`src/rtl/acq_sequencer_if.sv`:
```
// Run-control bus between the acquisition host logic and acq_sequencer.
// master drives commands, config and datapath status; slave is the sequencer.
interface acq_sequencer_if #(
    parameter int unsigned CHANNELS = 16,
    parameter int unsigned COUNT_W  = 32
);
    logic                cmd_start;
    logic                cmd_abort;
    logic [7:0]          cfg_clock_divisor;
    logic [CHANNELS-1:0] cfg_channel_enable;
    logic [CHANNELS-1:0] cfg_trig_mask;
    logic [CHANNELS-1:0] cfg_trig_value;
    logic [COUNT_W-1:0]  cfg_word_limit;
    logic [CHANNELS-1:0] probe;
    logic                sample_data_avail;
    logic                stalled;

    logic                fcd_rst;
    logic                acq_enable;
    logic [7:0]          clock_divisor;
    logic [CHANNELS-1:0] channel_enable;
    logic [2:0]          state;
    logic [COUNT_W-1:0]  word_count;
    logic                err_overflow;
    logic                err_config;

    modport master (
        output cmd_start, cmd_abort, cfg_clock_divisor, cfg_channel_enable, cfg_trig_mask,
               cfg_trig_value, cfg_word_limit, probe, sample_data_avail, stalled,
        input  fcd_rst, acq_enable, clock_divisor, channel_enable, state, word_count,
               err_overflow, err_config
    );

    modport slave (
        input  cmd_start, cmd_abort, cfg_clock_divisor, cfg_channel_enable, cfg_trig_mask,
               cfg_trig_value, cfg_word_limit, probe, sample_data_avail, stalled,
        output fcd_rst, acq_enable, clock_divisor, channel_enable, state, word_count,
               err_overflow, err_config
    );
endinterface

```
`src/rtl/acq_sequencer.sv`:
```
// Run-control FSM for the sampling datapath: config freeze, datapath reset pulse,
// masked probe trigger and word-limited / stall-terminated acquisition gating.
module acq_sequencer #(
    parameter int unsigned CHANNELS      = 16,
    parameter int unsigned COUNT_W       = 32,
    parameter int unsigned RST_PULSE_LEN = 2
) (
    input  logic           clk,
    input  logic           rst_n,
    acq_sequencer_if.slave bus
);
    localparam logic [2:0] S_IDLE  = 3'd0;
    localparam logic [2:0] S_RSTP  = 3'd1;
    localparam logic [2:0] S_ARMED = 3'd2;
    localparam logic [2:0] S_RUN   = 3'd3;
    localparam logic [2:0] S_DONE  = 3'd4;
    localparam logic [2:0] S_ERROR = 3'd5;

    localparam int unsigned PW = (RST_PULSE_LEN > 1) ? $clog2(RST_PULSE_LEN) : 1;
    localparam logic [PW-1:0] PULSE_LAST = PW'(RST_PULSE_LEN - 1);

    logic [2:0]          r_state;
    logic                r_fcd_rst;
    logic                r_acq_enable;
    logic [7:0]          r_clock_divisor;
    logic [CHANNELS-1:0] r_channel_enable;
    logic [CHANNELS-1:0] r_trig_mask;
    logic [CHANNELS-1:0] r_trig_value;
    logic [COUNT_W-1:0]  r_word_limit;
    logic [COUNT_W-1:0]  r_word_count;
    logic                r_err_overflow;
    logic                r_err_config;
    logic [PW-1:0]       r_pulse_cnt;
    logic                r_match;

    logic                w_start_ok;
    logic                w_start_bad;
    logic                w_probe_match;
    logic [COUNT_W-1:0]  w_count_nxt;
    logic                w_limit_hit;

    always_comb begin
        // Abort takes priority, so a start in the same cycle is never evaluated.
        w_start_ok    = bus.cmd_start && !bus.cmd_abort && (bus.cfg_channel_enable != '0);
        w_start_bad   = bus.cmd_start && !bus.cmd_abort && (bus.cfg_channel_enable == '0);
        w_probe_match = ((bus.probe ^ r_trig_value) & r_trig_mask) == '0;
        w_count_nxt   = r_word_count;
        if (bus.sample_data_avail && !(&r_word_count)) begin
            w_count_nxt = r_word_count + COUNT_W'(1);
        end
        w_limit_hit = (r_word_limit != '0) && bus.sample_data_avail
                      && (w_count_nxt == r_word_limit);
    end

    always_ff @(posedge clk or negedge rst_n) begin
        if (!rst_n) begin
            r_state          <= S_IDLE;
            r_fcd_rst        <= 1'b0;
            r_acq_enable     <= 1'b0;
            r_clock_divisor  <= '0;
            r_channel_enable <= '0;
            r_trig_mask      <= '0;
            r_trig_value     <= '0;
            r_word_limit     <= '0;
            r_word_count     <= '0;
            r_err_overflow   <= 1'b0;
            r_err_config     <= 1'b0;
            r_pulse_cnt      <= '0;
            r_match          <= 1'b0;
        end else begin
            case (r_state)
                S_IDLE, S_DONE, S_ERROR: begin
                    if (w_start_ok) begin
                        r_state          <= S_RSTP;
                        r_fcd_rst        <= 1'b1;
                        r_pulse_cnt      <= '0;
                        r_word_count     <= '0;
                        r_err_overflow   <= 1'b0;
                        r_err_config     <= 1'b0;
                        r_clock_divisor  <= bus.cfg_clock_divisor;
                        r_channel_enable <= bus.cfg_channel_enable;
                        r_trig_mask      <= bus.cfg_trig_mask;
                        r_trig_value     <= bus.cfg_trig_value;
                        r_word_limit     <= bus.cfg_word_limit;
                    end else if (w_start_bad) begin
                        r_state      <= S_ERROR;
                        r_err_config <= 1'b1;
                    end
                end
                S_RSTP: begin
                    if (r_pulse_cnt == PULSE_LAST) begin
                        r_fcd_rst <= 1'b0;
                        r_match   <= 1'b0;
                        // An empty trigger mask means trigger immediately.
                        if (r_trig_mask == '0) begin
                            r_state      <= S_RUN;
                            r_acq_enable <= 1'b1;
                        end else begin
                            r_state <= S_ARMED;
                        end
                    end else begin
                        r_pulse_cnt <= r_pulse_cnt + PW'(1);
                    end
                end
                S_ARMED: begin
                    r_match <= w_probe_match;
                    if (r_match) begin
                        r_state      <= S_RUN;
                        r_acq_enable <= 1'b1;
                    end
                end
                S_RUN: begin
                    r_word_count <= w_count_nxt;
                    if (bus.stalled) begin
                        r_state        <= S_ERROR;
                        r_err_overflow <= 1'b1;
                        r_acq_enable   <= 1'b0;
                    end else if (w_limit_hit) begin
                        r_state      <= S_DONE;
                        r_acq_enable <= 1'b0;
                    end
                end
                default: begin
                    r_state      <= S_IDLE;
                    r_acq_enable <= 1'b0;
                    r_fcd_rst    <= 1'b0;
                end
            endcase

            if (bus.cmd_abort && (r_state != S_IDLE)) begin
                r_state      <= S_IDLE;
                r_acq_enable <= 1'b0;
                r_fcd_rst    <= 1'b0;
                r_word_count <= r_word_count;
            end
        end
    end

    assign bus.fcd_rst        = r_fcd_rst;
    assign bus.acq_enable     = r_acq_enable;
    assign bus.clock_divisor  = r_clock_divisor;
    assign bus.channel_enable = r_channel_enable;
    assign bus.state          = r_state;
    assign bus.word_count     = r_word_count;
    assign bus.err_overflow   = r_err_overflow;
    assign bus.err_config     = r_err_config;
endmodule

```
`src/flat_wrapper.sv`:
```
// flat-port wrapper written by rule: the top's interface ports become plain ports
module acq_sequencer_flat 
#(
    parameter int unsigned CHANNELS      = 16,
    parameter int unsigned COUNT_W       = 32,
    parameter int unsigned RST_PULSE_LEN = 2
)
  (clk, rst_n, bus_cmd_start, bus_cmd_abort, bus_cfg_clock_divisor, bus_cfg_channel_enable, bus_cfg_trig_mask, bus_cfg_trig_value, bus_cfg_word_limit, bus_probe, bus_sample_data_avail, bus_stalled, bus_fcd_rst, bus_acq_enable, bus_clock_divisor, bus_channel_enable, bus_state, bus_word_count, bus_err_overflow, bus_err_config);
  acq_sequencer_if #(.CHANNELS(CHANNELS), .COUNT_W(COUNT_W)) bus_i ();
  input  logic clk;
  input  logic rst_n;
  input wire logic [$bits(bus_i.cmd_start)-1:0] bus_cmd_start;
  input wire logic [$bits(bus_i.cmd_abort)-1:0] bus_cmd_abort;
  input wire logic [$bits(bus_i.cfg_clock_divisor)-1:0] bus_cfg_clock_divisor;
  input wire logic [$bits(bus_i.cfg_channel_enable)-1:0] bus_cfg_channel_enable;
  input wire logic [$bits(bus_i.cfg_trig_mask)-1:0] bus_cfg_trig_mask;
  input wire logic [$bits(bus_i.cfg_trig_value)-1:0] bus_cfg_trig_value;
  input wire logic [$bits(bus_i.cfg_word_limit)-1:0] bus_cfg_word_limit;
  input wire logic [$bits(bus_i.probe)-1:0] bus_probe;
  input wire logic [$bits(bus_i.sample_data_avail)-1:0] bus_sample_data_avail;
  input wire logic [$bits(bus_i.stalled)-1:0] bus_stalled;
  output wire logic [$bits(bus_i.fcd_rst)-1:0] bus_fcd_rst;
  output wire logic [$bits(bus_i.acq_enable)-1:0] bus_acq_enable;
  output wire logic [$bits(bus_i.clock_divisor)-1:0] bus_clock_divisor;
  output wire logic [$bits(bus_i.channel_enable)-1:0] bus_channel_enable;
  output wire logic [$bits(bus_i.state)-1:0] bus_state;
  output wire logic [$bits(bus_i.word_count)-1:0] bus_word_count;
  output wire logic [$bits(bus_i.err_overflow)-1:0] bus_err_overflow;
  output wire logic [$bits(bus_i.err_config)-1:0] bus_err_config;
  assign bus_i.cmd_start = bus_cmd_start;
  assign bus_i.cmd_abort = bus_cmd_abort;
  assign bus_i.cfg_clock_divisor = bus_cfg_clock_divisor;
  assign bus_i.cfg_channel_enable = bus_cfg_channel_enable;
  assign bus_i.cfg_trig_mask = bus_cfg_trig_mask;
  assign bus_i.cfg_trig_value = bus_cfg_trig_value;
  assign bus_i.cfg_word_limit = bus_cfg_word_limit;
  assign bus_i.probe = bus_probe;
  assign bus_i.sample_data_avail = bus_sample_data_avail;
  assign bus_i.stalled = bus_stalled;
  assign bus_fcd_rst = bus_i.fcd_rst;
  assign bus_acq_enable = bus_i.acq_enable;
  assign bus_clock_divisor = bus_i.clock_divisor;
  assign bus_channel_enable = bus_i.channel_enable;
  assign bus_state = bus_i.state;
  assign bus_word_count = bus_i.word_count;
  assign bus_err_overflow = bus_i.err_overflow;
  assign bus_err_config = bus_i.err_config;
  acq_sequencer #(.CHANNELS(CHANNELS), .COUNT_W(COUNT_W), .RST_PULSE_LEN(RST_PULSE_LEN)) u_core (.clk(clk), .rst_n(rst_n), .bus(bus_i));
endmodule
```
`config.mk`:
```
export PLATFORM = ihp-sg13g2
export DESIGN_NAME = acq_sequencer_flat
export DESIGN_NICKNAME = d
export VERILOG_FILES = /design/src/rtl/acq_sequencer_if.sv /design/src/rtl/acq_sequencer.sv /design/src/flat_wrapper.sv
export SDC_FILE = /design/constraint.sdc
export NUM_CORES = 1
export LEC_CHECK = 0
export BUFFER_PORTS_ARGS = -buffer_cell sg13g2_buf_1
export CORE_ASPECT_RATIO = 1.5
export CORE_MARGIN = 20
export CORE_UTILIZATION = 35
export CTS_CLUSTER_DIAMETER = 40
export DETAILED_ROUTE_END_ITERATION = 8
export REMOVE_ABC_BUFFERS = 1
export SLEW_MARGIN = 25
export SYNTH_ARGS = -nofsm -noshare
export SYNTH_HDL_FRONTEND = slang
export SYNTH_SLANG_ARGS = --single-unit
```
`constraint.sdc`:
```
create_clock -name clk -period 5.3 [get_ports clk]
set_clock_uncertainty 0.2 [all_clocks]
set_input_delay 1.06 -clock clk [delete_from_list [all_inputs] [get_ports clk]]
set_output_delay 1.06 -clock clk [all_outputs]
set_load 0.02 [all_outputs]
```
Word level (Yosys, flattened, before mapping)
Index checks and enable logic that the tools add are counted.

Flip-flop bits (word level): 129. Input bits: 110. Output and inout port bits: 63. Logic and storage cells: 98.

$add $sub $neg: 2. Eq/ne operators: 17. Muxes and demuxes: 31. Bitwise operators: 3. Reductions and logical operators: 32.

Operators with widths (count): two-way mux 32 bit (2); case mux 32 bit (2 select lines) (1); logical NOT 16 bit (3); adder 32 x 1 -> 32 bit, second input constant (1); == test 32 bit (1); AND reduction 32 bit (1); nonzero test 32 bit (1); two-way mux 3 bit (7); bitwise AND 16 bit (1); nonzero test 16 bit (1); bitwise XOR 16 bit (1); two-way mux 1 bit (15); inequality test 3 x 1 -> 1 bit, second input constant (4); case mux 3 bit (4 select lines) (1); AND reduction 3 bit (3); inequality test 2 x 1 -> 1 bit, second input constant (4); AND reduction 2 bit (4); nonzero test 2 bit (4); logical AND 1 bit (7); == test 3 x 2 -> 1 bit, second input constant (2); == test 3 bit, second input constant (2); case mux 1 bit (2 select lines) (3); AND reduction 5 bit (1); inequality test 4 x 1 -> 1 bit, second input constant (1); other kinds (13) (14).

Logic depth before layout (Yosys ltp)
Gate-level depths: netlist of run 1.

Depth in word-level cells: 10. Depth in mapped cells: 14. Mapped depth without buffers: 9.

Worst setup path before layout of run 1
Ideal clock, no wire load.

Path type: input to register. Start point: input port bus_sample_data_avail. End point: register u_core.r_acq_enable (netlist: u_core.bus.acq_enable). Arrival time: 2312 ps. Required time: 4980 ps. Path slack: 2668 ps. Cell stages on the path: 10. Path buffers: 1. Cells stage by stage: buf_1 -> nand2_1 -> o21ai_1 -> a21oi_1 -> nor4_1 -> and4_1 -> nand4_1 -> nor4_2 -> mux2_1 -> nand4_1.

Word-level cells in the longest chain between the ends: 6. Elaborated cells on any way between the ends: 7. Classes of those cells: eq/ne (2); mux (1); reduce/logical (4).

RTL lines: start: declaration (line flat_wrapper.sv:20) `input wire logic [$bits(bus_i.sample_data_avail)-1:0] bus_sample_data_avail;`; logical AND 1 bit (line acq_sequencer.sv:48) `if (bus.sample_data_avail && !(&r_word_count)) begin`; two-way mux 32 bit (line acq_sequencer.sv:48); == test 32 bit (line acq_sequencer.sv:52) `&& (w_count_nxt == r_word_limit);`; logical AND 1 bit * (line acq_sequencer.sv:52); inequality test 4 x 2 -> 1 bit (no source line) *; AND reduction 5 bit (no source line) *; end signal: assignment (line acq_sequencer.sv:59) `r_acq_enable <= 1'b0;`; end signal: assignment (line acq_sequencer.sv:97) `r_acq_enable <= 1'b1;`; end signal: assignment (line acq_sequencer.sv:109) `r_acq_enable <= 1'b1;`; end: declaration (line acq_sequencer.sv:24) `logic r_acq_enable;`.

Every way passes the cells marked *; elsewhere a longest branch is shown, timed or not. A chain may end at the register's enable or synchronous reset.

Worst setup path after layout of run 1
Start point: input port bus_sample_data_avail. End point: register u_core.r_state[0] (netlist: u_core.bus.state[0]).

Word-level cells in the longest chain between the ends: 6. Elaborated cells on any way between the ends: 7. Classes of those cells: eq/ne (2); mux (1); reduce/logical (4).

RTL lines: logical AND 1 bit (line acq_sequencer.sv:48); two-way mux 32 bit (line acq_sequencer.sv:48); == test 32 bit (line acq_sequencer.sv:52); logical AND 1 bit * (line acq_sequencer.sv:52); inequality test 4 x 2 -> 1 bit (no source line) *; AND reduction 4 bit (no source line) *; end signal: assignment (line acq_sequencer.sv:57) `r_state <= S_IDLE;`; end signal: assignment (line acq_sequencer.sv:74) `r_state <= S_RSTP;`; end signal: assignment (line acq_sequencer.sv:86) `r_state <= S_ERROR;`; end: declaration (line acq_sequencer.sv:22) `logic [2:0] r_state;`.

Marked as above.

==> results of run 1 <==
==> power by group through the flow <==
stage               clock network [mW]  logic [mW]  registers, mW
detailed placement                   0       0.912           2.05
CTS                               1.27       0.915           2.04
global placement                     0       0.903           2.04
floorplan                            0       0.617           2.03
global route                      1.32        1.00           2.07
finish                            1.26       0.916           2.03
==> per-stage QoR <==
step | utilization, % | hold slack (ps)
floorplan | - | 103
global placement | 37.7 | 72.4
detailed placement | 37.7 | 83.7
CTS | 41.4 | 90.2
global route | 41.4 | 112
finish | 41.4 | 88.2
==> final cells by class <==
class | instances | area, um^2 | area share [%]
multi-input combinational | 619 | 7070 | 42.0
sequential | 129 | 6320 | 37.5
timing repair buffer | 249 | 1810 | 10.7
clock buffer | 49 | 1500 | 8.94
inverter | 24 | 131 | 0.776
clock inverter | 1 | 5.44 | 0.0323
==> synthesized netlist by cell type (2+ instances only) <==
| cell | count | area, um^2 |
|---|---|---|
| and3_1 | 12 | 152 |
| nor4_1 | 32 | 348 |
| a221oi_1 | 15 | 218 |
| mux2_1 | 92 | 1670 |
| or4_1 | 4 | 58.1 |
| nor3_1 | 17 | 154 |
| nand2_1 | 51 | 370 |
| buf_1 | 50 | 363 |
| nor3_2 | 2 | 32.7 |
| xnor2_1 | 22 | 319 |
| a21oi_1 | 54 | 490 |
| nor2_1 | 43 | 312 |
| a22oi_1 | 24 | 260 |
| or2_1 | 10 | 90.7 |
| nand4_1 | 27 | 294 |
| nand3_1 | 30 | 272 |
| o21ai_1 | 72 | 653 |
| and4_1 | 15 | 218 |
| nand3b_1 | 3 | 38.1 |
| nor2_2 | 3 | 32.7 |
| buf_2 | 10 | 90.7 |
| nand2b_1 | 14 | 127 |
| xor2_1 | 27 | 392 |
| a21o_1 | 15 | 191 |
| and2_1 | 21 | 191 |
| buf_8 | 13 | 307 |
| dfrbpq_1 | 129 | 6320 |
| nor2b_1 | 7 | 63.5 |
| buf_4 | 12 | 174 |
| nor4_2 | 3 | 65.3 |
| inv_1 | 24 | 131 |
==> cells by family after synthesis <==
family,synth area share (%)
simple gates,19.8
compound gates,12.5
flops,43.6
buf+inv,7.66
mux,11.5
xor+xnor,4.91
==> worst max path at each step <==
stage                               from                        end  slack, ps  depth (start not counted)
2_1_floorplan              bus_cmd_abort  u_core.bus.word_count[25]       -250                          7
3_3_place_gp   bus_cfg_channel_enable[9]     u_core.r_trig_value[4]       1890                         10
3_5_place_dp   bus_cfg_channel_enable[9]    u_core.r_trig_value[13]       1800                         10
4_1_cts        bus_cfg_channel_enable[9]      u_core.r_trig_mask[0]       2170                         10
5_1_grt        bus_cfg_channel_enable[9]      u_core.r_trig_mask[0]       2010                         10
6_report           bus_sample_data_avail        u_core.bus.state[0]       2150                         13
==> tightest hold or removal path: stages, from the launching register on <==
cell      delay (ps)
dfrbpq_1         170
nand2_1           40
o21ai_1           40
==> flip-flops by register name (all words and copies together), names as in the netlist <==
signal                     count
u_core.bus.word_count         32
u_core.r_word_limit           32
u_core.bus.channel_enable     16
u_core.r_trig_mask            16
u_core.r_trig_value           16
u_core.bus.clock_divisor       8
u_core.bus.state               3
u_core.bus.acq_enable          1
u_core.bus.err_config          1
u_core.bus.err_overflow        1
u_core.bus.fcd_rst             1
u_core.r_match                 1
u_core.r_pulse_cnt             1
==> routing by layer <==
metal | wire length [um] | part of all wire [%]
Metal5 | 22 | 0.060
Metal4 | 2880 | 7.9
Metal3 | 15000 | 41
Metal2 | 18500 | 51
==> flow_summary.json, run 1 <==
{
  "status": "complete, but fails checks",
  "violations": "max-fanout violations",
  "power.share.clock_pct": 29.9,
  "critPathKind": "in -> reg",
  "final_area_um2": 16800,
  "drv_fanout": 1,
  "synth_seq_area_share_pct": 43.6,
  "power_density_nw_per_um2": 250,
  "grtUsagemetal3_pct": 11.7,
  "taps": 0,
  "cts_setup_buffers": 0,
  "intPower_mw": 3.14,
  "grt_overflow": 0,
  "path_cells": "buf_1, buf_1, buf_1, nand3_1, nor2_2, buf_1, nand4_1, o21ai_1, nand4_1, a221oi_1, and4_1, a22oi_1, mux2_1",
  "setup_ws_ps": 2150,
  "io_buffers": 172,
  "p_leak_nw": 1590,
  "worstPathArrival_ps": 3200,
  "p_sw_mw": 1.06,
  "clock_path_buffers": 3,
  "die_y_um": 289,
  "max_stage_delay_ps": 250,
  "start_kind": "input port",
  "numCtsBuffers": 49,
  "max_freq_mhz": 317,
  "rows": 65,
  "drv_slew": 0,
  "setup_violations": 0,
  "diodes": 0,
  "vias_per_cell": 6.85,
  "cts_tree": "built",
  "power_frac_comb_pct": 21.8,
  "core_um2": 40700,
  "finalNetCount": 1182,
  "dp.cells": 1021,
  "max-slew-margin-rel_pct": 81.6,
  "synth_area_um2": 14500,
  "ir_drop_v": 0.00574,
  "hold-path-cell-count": 2,
  "grt_pass1_vias": 7190,
  "period_needed_ps": 3150,
  "hold_class": "reg -> reg",
  "grt_max_degree": 17,
  "cts_sinks": 129,
  "post-place-ws_ps": 1800,
  "clkTransAtPathRegs_ps": 20,
  "layout_common_cells": "buf_1, dfrbpq_1, mux2_1, o21ai_1, a21oi_1",
  "areaGrowthSynthToFinish_pct": 16.1,
  "synthCells": 858,
  "cp_common_cell": "buf_1",
  "final_common_cell": "buf_1",
  "timing.rr.end": "u_core.bus.state[0]",
  "worstHoldEndpoint": "u_core.bus.err_config",
  "placed_area_um2": 15300,
  "grt_first_pass_wirelength_um": 53600,
  "clock_latency_ps": 370,
  "first_pass_iters": 4,
  "die_w_um": 206,
  "use_metal2_pct": 21.2,
  "yosys_register_bits": 129,
  "crit_family": "simple AND/OR/NAND/NOR gates",
  "cap_violations": 0,
  "wl_per_cell_um": 34.0,
  "avgSynthCellArea_um2": 16.9,
  "h-tree-depth": 5,
  "pwr-share-seq_pct": 48.3,
  "rsz0062_at_grt": "false",
  "drc_errors": 0,
  "cts_resized": 0,
  "fillCellCount": 2521,
  "vias": 7337,
  "cpMaxStageDelayCell": "nand4_1",
  "min_from": "u_core.bus.err_config",
  "crit_path_max_fanout": 8,
  "ff2ff_setup_slack_ps": 2330,
  "dp_hpwl_um": 29500,
  "reg2reg_depth": 10,
  "yosysWarnings": 1,
  "groute.usage.overall_pct": 8.14,
  "tns_ps": 0,
  "synth-main-ff-cell": "dfrbpq_1",
  "antenna_found_initial": 0,
  "worstPathRequired_ps": 5350,
  "reg2reg_from": "u_core.bus.word_count[3]",
  "ys_types": 36,
  "drive_gt1_share_pct": 5.60,
  "worst-path-buf-inv": 4,
  "power_mw": 4.20,
  "final_cells": 1071,
  "drt_iter0_drc": 522,
  "wl_um": 36500,
  "gp_congestion": 0.577,
  "use_metal4_pct": 0.736,
  "die-area_um2": 59600,
  "end_kind": "flop",
  "start_util_pct": 35.6,
  "hold_viol": 0,
  "netSwitchingFraction_pct": 25.2,
  "cts_root_buffer": "buf_8",
  "worst_pin_slew_ps": 461,
  "top_usage_layer": "Metal2",
  "drtAntennaViolNets": 0,
  "period_share_pct": 59.5,
  "pin_count": 173,
  "ctsHoldBuffers": 0
}
Power figures use the tool's default switching activity.
==> run 2, diff against run 1 <==
clock period = 2.95 ns   (was 5.3 ns; I/O delays follow)
==> run 2 against run 1 <==
  * The run still ends with max-fanout violations unresolved
  * Largest power group unchanged
  * Flip-flop and latch count is the same
  * Critical path depth shrank 3
  * Global-route usage shrank 0.091 points
  * Hold slack lost 4.5 ps
==> flow_summary.json, run 2 (synthesized netlist as in run 1, its figures left out) <==
{
  "hold_class": "reg -> reg",
  "numCtsBuffers": 49,
  "rsz0062_at_grt": "false",
  "cts_root_buffer": "buf_8",
  "worstPathArrival_ps": 2660,
  "clkTransAtPathRegs_ps": 30,
  "grt_first_pass_wirelength_um": 53400,
  "drtAntennaViolNets": 0,
  "cap_violations": 0,
  "taps": 0,
  "max_stage_delay_ps": 360,
  "start_kind": "flop",
  "period_needed_ps": 2610,
  "die-area_um2": 59600,
  "vias_per_cell": 6.79,
  "pin_count": 173,
  "clock_latency_ps": 380,
  "die_y_um": 289,
  "start_util_pct": 35.6,
  "drv_fanout": 1,
  "wl_per_cell_um": 33.2,
  "cts_setup_buffers": 0,
  "grt_overflow": 0,
  "diodes": 0,
  "drt_iter0_drc": 585,
  "drc_errors": 0,
  "dp.cells": 1038,
  "max-slew-margin-rel_pct": 84.9,
  "fin_util_pct": 41.7,
  "setup_violations": 0,
  "critPathKind": "reg -> reg",
  "rows": 65,
  "grt_max_degree": 17,
  "cts_tree": "built",
  "hold_viol": 0,
  "worstPathRequired_ps": 3000,
  "io_buffers": 172,
  "drive_gt1_share_pct": 6.07,
  "core_um2": 40700,
  "finalNetCount": 1199,
  "max_freq_mhz": 384,
  "post-place-ws_ps": 247,
  "whs_ps": 83.7,
  "h-tree-depth": 5,
  "p_leak_nw": 1580,
  "cts_sinks": 129,
  "crit_path_max_fanout": 7,
  "first_pass_iters": 4,
  "drv_slew": 0,
  "groute.usage.overall_pct": 8.05,
  "power_density_nw_per_um2": 445,
  "clock_path_buffers": 3,
  "period_share_pct": 88.4,
  "power_mw": 7.55,
  "layout_common_cells": "buf_1, dfrbpq_1, mux2_1, o21ai_1, a21oi_1",
  "cpMaxStageDelayCell": "nand4_1",
  "setup_ws_ps": 343,
  "final_cells": 1088,
  "violations": "max-fanout violations",
  "die_w_um": 206,
  "antenna_found_initial": 0,
  "gp_congestion": 0.574,
  "wl_um": 36100,
  "areaGrowthSynthToFinish_pct": 17.1,
  "end_kind": "flop",
  "dp_hpwl_um": 29500,
  "ctsHoldBuffers": 0,
  "worst_pin_slew_ps": 379,
  "vias": 7383,
  "grt_pass1_vias": 7335,
  "cts_resized": 0,
  "ir_drop_v": 0.00419,
  "final_common_cell": "buf_1",
  "status": "complete, but fails checks",
  "path_cells": "nand4_1, nor4_2, nand4_1, buf_1, and4_1, xnor2_1, nor4_1, and4_1, a22oi_1, mux2_1"
}
## run 2: changes by cell type in the layout (fill, tap and decap cells not counted)
cell	delta
buf_4	+1
buf_1	+11
buf_2	+5
## run 2: stage by stage
stage               TNS, ps  area [um^2]
floorplan           -187930        13500
global placement          0        15500
detailed placement        0        15500
CTS                       0        17000
global route              0        17000
finish                    0        17000
## run 2: critical path: cells and delay by family (launching register included)
family                    cells  cell delay [ps]
muxes                         1              160
buffers and inverters         1              200
DFF                           1              260
xor gates and xnor gates      1              110
and+or+nand+nor               6             1450
AOI/OAI and AO/OA             1              100
## run 2: area by class of cell
| cell class | count | area [um^2] |
|---|---|---|
| Clock buffer | 49 | 1500 |
| Clock inverter | 1 | 5.44 |
| Fill cell | 2483 | 23700 |
| Inverter | 24 | 131 |
| Multi-Input combinational cell | 619 | 7070 |
| Sequential cell | 129 | 6320 |
| Timing Repair Buffer | 266 | 1950 |
## run 2: per-layer routing
layer   vias up  wire length [um]  part of all wire [%]  global-route usage (%)
Metal5        -                14                 0.039                       0
Metal1     3639                 -                     -                       -
Metal3      309             14900                    41                    11.8
Metal2     3433             18700                    52                    20.9
Metal4        2              2440                   6.8                   0.493
## run 2: final timing paths
kind                                                   to                startpoint  cells past startpoint  slack (ps)
min in group asynchronous        u_core.bus.word_count[1]                     rst_n                      2         580
worst max register to register        u_core.bus.state[0]  u_core.bus.word_count[1]                     10         340
worst min register to register      u_core.bus.err_config     u_core.bus.err_config                      2          80
max in group asynchronous       u_core.bus.word_count[20]                     rst_n                      4        1510
worst max-delay path                  u_core.bus.state[0]  u_core.bus.word_count[1]                     10         340
worst min-delay path                u_core.bus.err_config     u_core.bus.err_config                      2          80
## run 2: power breakdown
part / total (mW) / switching, mW / internal (mW)
registers: 3.64 / 0.393 / 3.25
clock network: 2.26 / 0.648 / 1.61
logic: 1.65 / 0.856 / 0.795
==> run 3, diff against run 2 <==
CORE_UTILIZATION = 57   (was 35)
PLACE_DENSITY = 0.83   (was default)
==> run 3 against run 2 <==
  * The run still ends with max-fanout violations unresolved
  * Global-route usage is 3.7 points higher
  * Sequential power hardly changed
  * Total power is 0.28% higher
  * Utilization is 27 points higher
  * Highest routed layer unchanged
==> flow_summary.json, run 3 (synthesized netlist as in run 1, its figures left out) <==
{
  "status": "complete, but fails checks",
  "violations": "max-fanout violations",
  "crit_family": "simple AND/OR/NAND/NOR gates",
  "io_buffers": 172,
  "wl_um": 35000,
  "diodes": 0,
  "reg2reg_depth": 10,
  "finalNetCount": 1192,
  "ctsHoldBuffers": 0,
  "whs_ps": 112,
  "start_util_pct": 59.2,
  "fin_util_pct": 69.0,
  "path_cells": "nand4_1, or4_1, nor2_2, buf_1, a21oi_1, or4_1, a221oi_1, and4_1, a22oi_1, mux2_1",
  "min_from": "u_core.bus.channel_enable[5]",
  "pin_count": 173,
  "post-place-ws_ps": 349,
  "period_needed_ps": 2620,
  "drtAntennaViolNets": 0,
  "cts_tree": "built",
  "vias": 7472,
  "worstPathArrival_ps": 2660,
  "die-area_um2": 40100,
  "gp_congestion": 0.634,
  "antenna_found_initial": 0,
  "final_common_cell": "buf_1",
  "cp-startpoint": "u_core.bus.word_count[0]",
  "grt_first_pass_wirelength_um": 52400,
  "worst-path-buf-inv": 1,
  "die_w_um": 170,
  "crit_path_max_fanout": 8,
  "p_leak_nw": 586,
  "clock_path_buffers": 3,
  "period_share_pct": 88.8,
  "drc_errors": 0,
  "rows": 50,
  "reg2reg_from": "u_core.bus.word_count[0]",
  "setup_violations": 0,
  "final_area_um2": 16900,
  "grt_max_degree": 17,
  "cpMaxStageDelayCell": "nand4_1",
  "areaGrowthSynthToFinish_pct": 16.7,
  "cts_root_buffer": "buf_8",
  "grt_pass1_vias": 7372,
  "max-slew-margin-rel_pct": 82.8,
  "rsz0062_at_grt": "false",
  "critPathKind": "reg -> reg",
  "layout_common_cells": "buf_1, dfrbpq_1, mux2_1, o21ai_1, a21oi_1",
  "drive_gt1_share_pct": 5.83,
  "groute.usage.overall_pct": 11.8,
  "numCtsBuffers": 49,
  "end_kind": "flop",
  "hold-path-cell-count": 1,
  "max_stage_delay_ps": 340,
  "core_um2": 24500,
  "cts_resized": 0,
  "hold_viol": 0,
  "cp_common_cell": "or4_1",
  "ff2ff_setup_slack_ps": 330,
  "power_density_nw_per_um2": 448,
  "die_y_um": 235,
  "cts_setup_buffers": 0,
  "dp_hpwl_um": 28100,
  "placed_area_um2": 15400,
  "wl_per_cell_um": 32.4,
  "setup_ws_ps": 332,
  "drv_slew": 0,
  "h-tree-depth": 5,
  "worst_pin_slew_ps": 431,
  "worstPathRequired_ps": 2990,
  "fillCellCount": 1147,
  "vias_per_cell": 6.91,
  "first_pass_iters": 5,
  "clock_latency_ps": 360,
  "max_freq_mhz": 382,
  "taps": 0,
  "path_depth": 10,
  "cts_sinks": 129,
  "drv_fanout": 1,
  "drt_iter0_drc": 700,
  "cap_violations": 0,
  "hold_class": "reg -> reg",
  "grt_overflow": 0,
  "tns_ps": 0,
  "clkTransAtPathRegs_ps": 30,
  "start_kind": "flop",
  "ir_drop_v": 0.00488
}
## run 3: cell count changes in the layout (fill, tap and decap cells not counted), sizes merged
cell,change
buf,-7
## run 3: per-stage QoR
| step | instances | power, mW |
|---|---|---|
| floorplan | 772 | 4.75 |
| global placement | 1031 | 5.25 |
| detailed placement | 1031 | 5.29 |
| CTS | 1081 | 7.58 |
| global route | 1081 | 7.88 |
| finish | 1081 | 7.57 |
## run 3: area by class of cell
class                   count  area (um^2)  share of cell area, %
inverters                  24          131                  0.773
clock buffers              49         1500                   8.89
flip-flops and latches    129         6320                   37.4
repair buffers            259         1890                   11.1
multi-input cells         619         7070                   41.8
clock inverters             1         5.44                 0.0322
## run 3: routing by layer
layer   wire, um  vias up  GRT usage [%]
Metal5        88        -              0
Metal2     16700     3331           30.2
Metal1         -     3620              -
Metal4      4030       22           2.42
Metal3     14200      499           16.4
## run 3: final timing paths
kind | to
worst max-delay path | u_core.bus.state[0]
worst min-delay path | u_core.bus.channel_enable[5]
worst max register to register | u_core.bus.state[0]
worst min register to register | u_core.bus.channel_enable[5]
max in group asynchronous | u_core.r_word_limit[21]
min in group asynchronous | u_core.r_trig_value[11]
## run 3: worst register-to-register path, stage delays in order, from the launching register on
cell	delay (ps)
dfrbpq_1	220
nand4_1	340
or4_1	330
nor2_2	190
buf_1	180
a21oi_1	150
or4_1	250
a221oi_1	180
and4_1	220
a22oi_1	90
mux2_1	160
## run 3: report_power, final
part           internal (mW)  switching [mW]  total (mW)
clock                   1.60           0.660        2.27
sequential              3.25           0.407        3.66
combinational          0.792           0.855        1.65
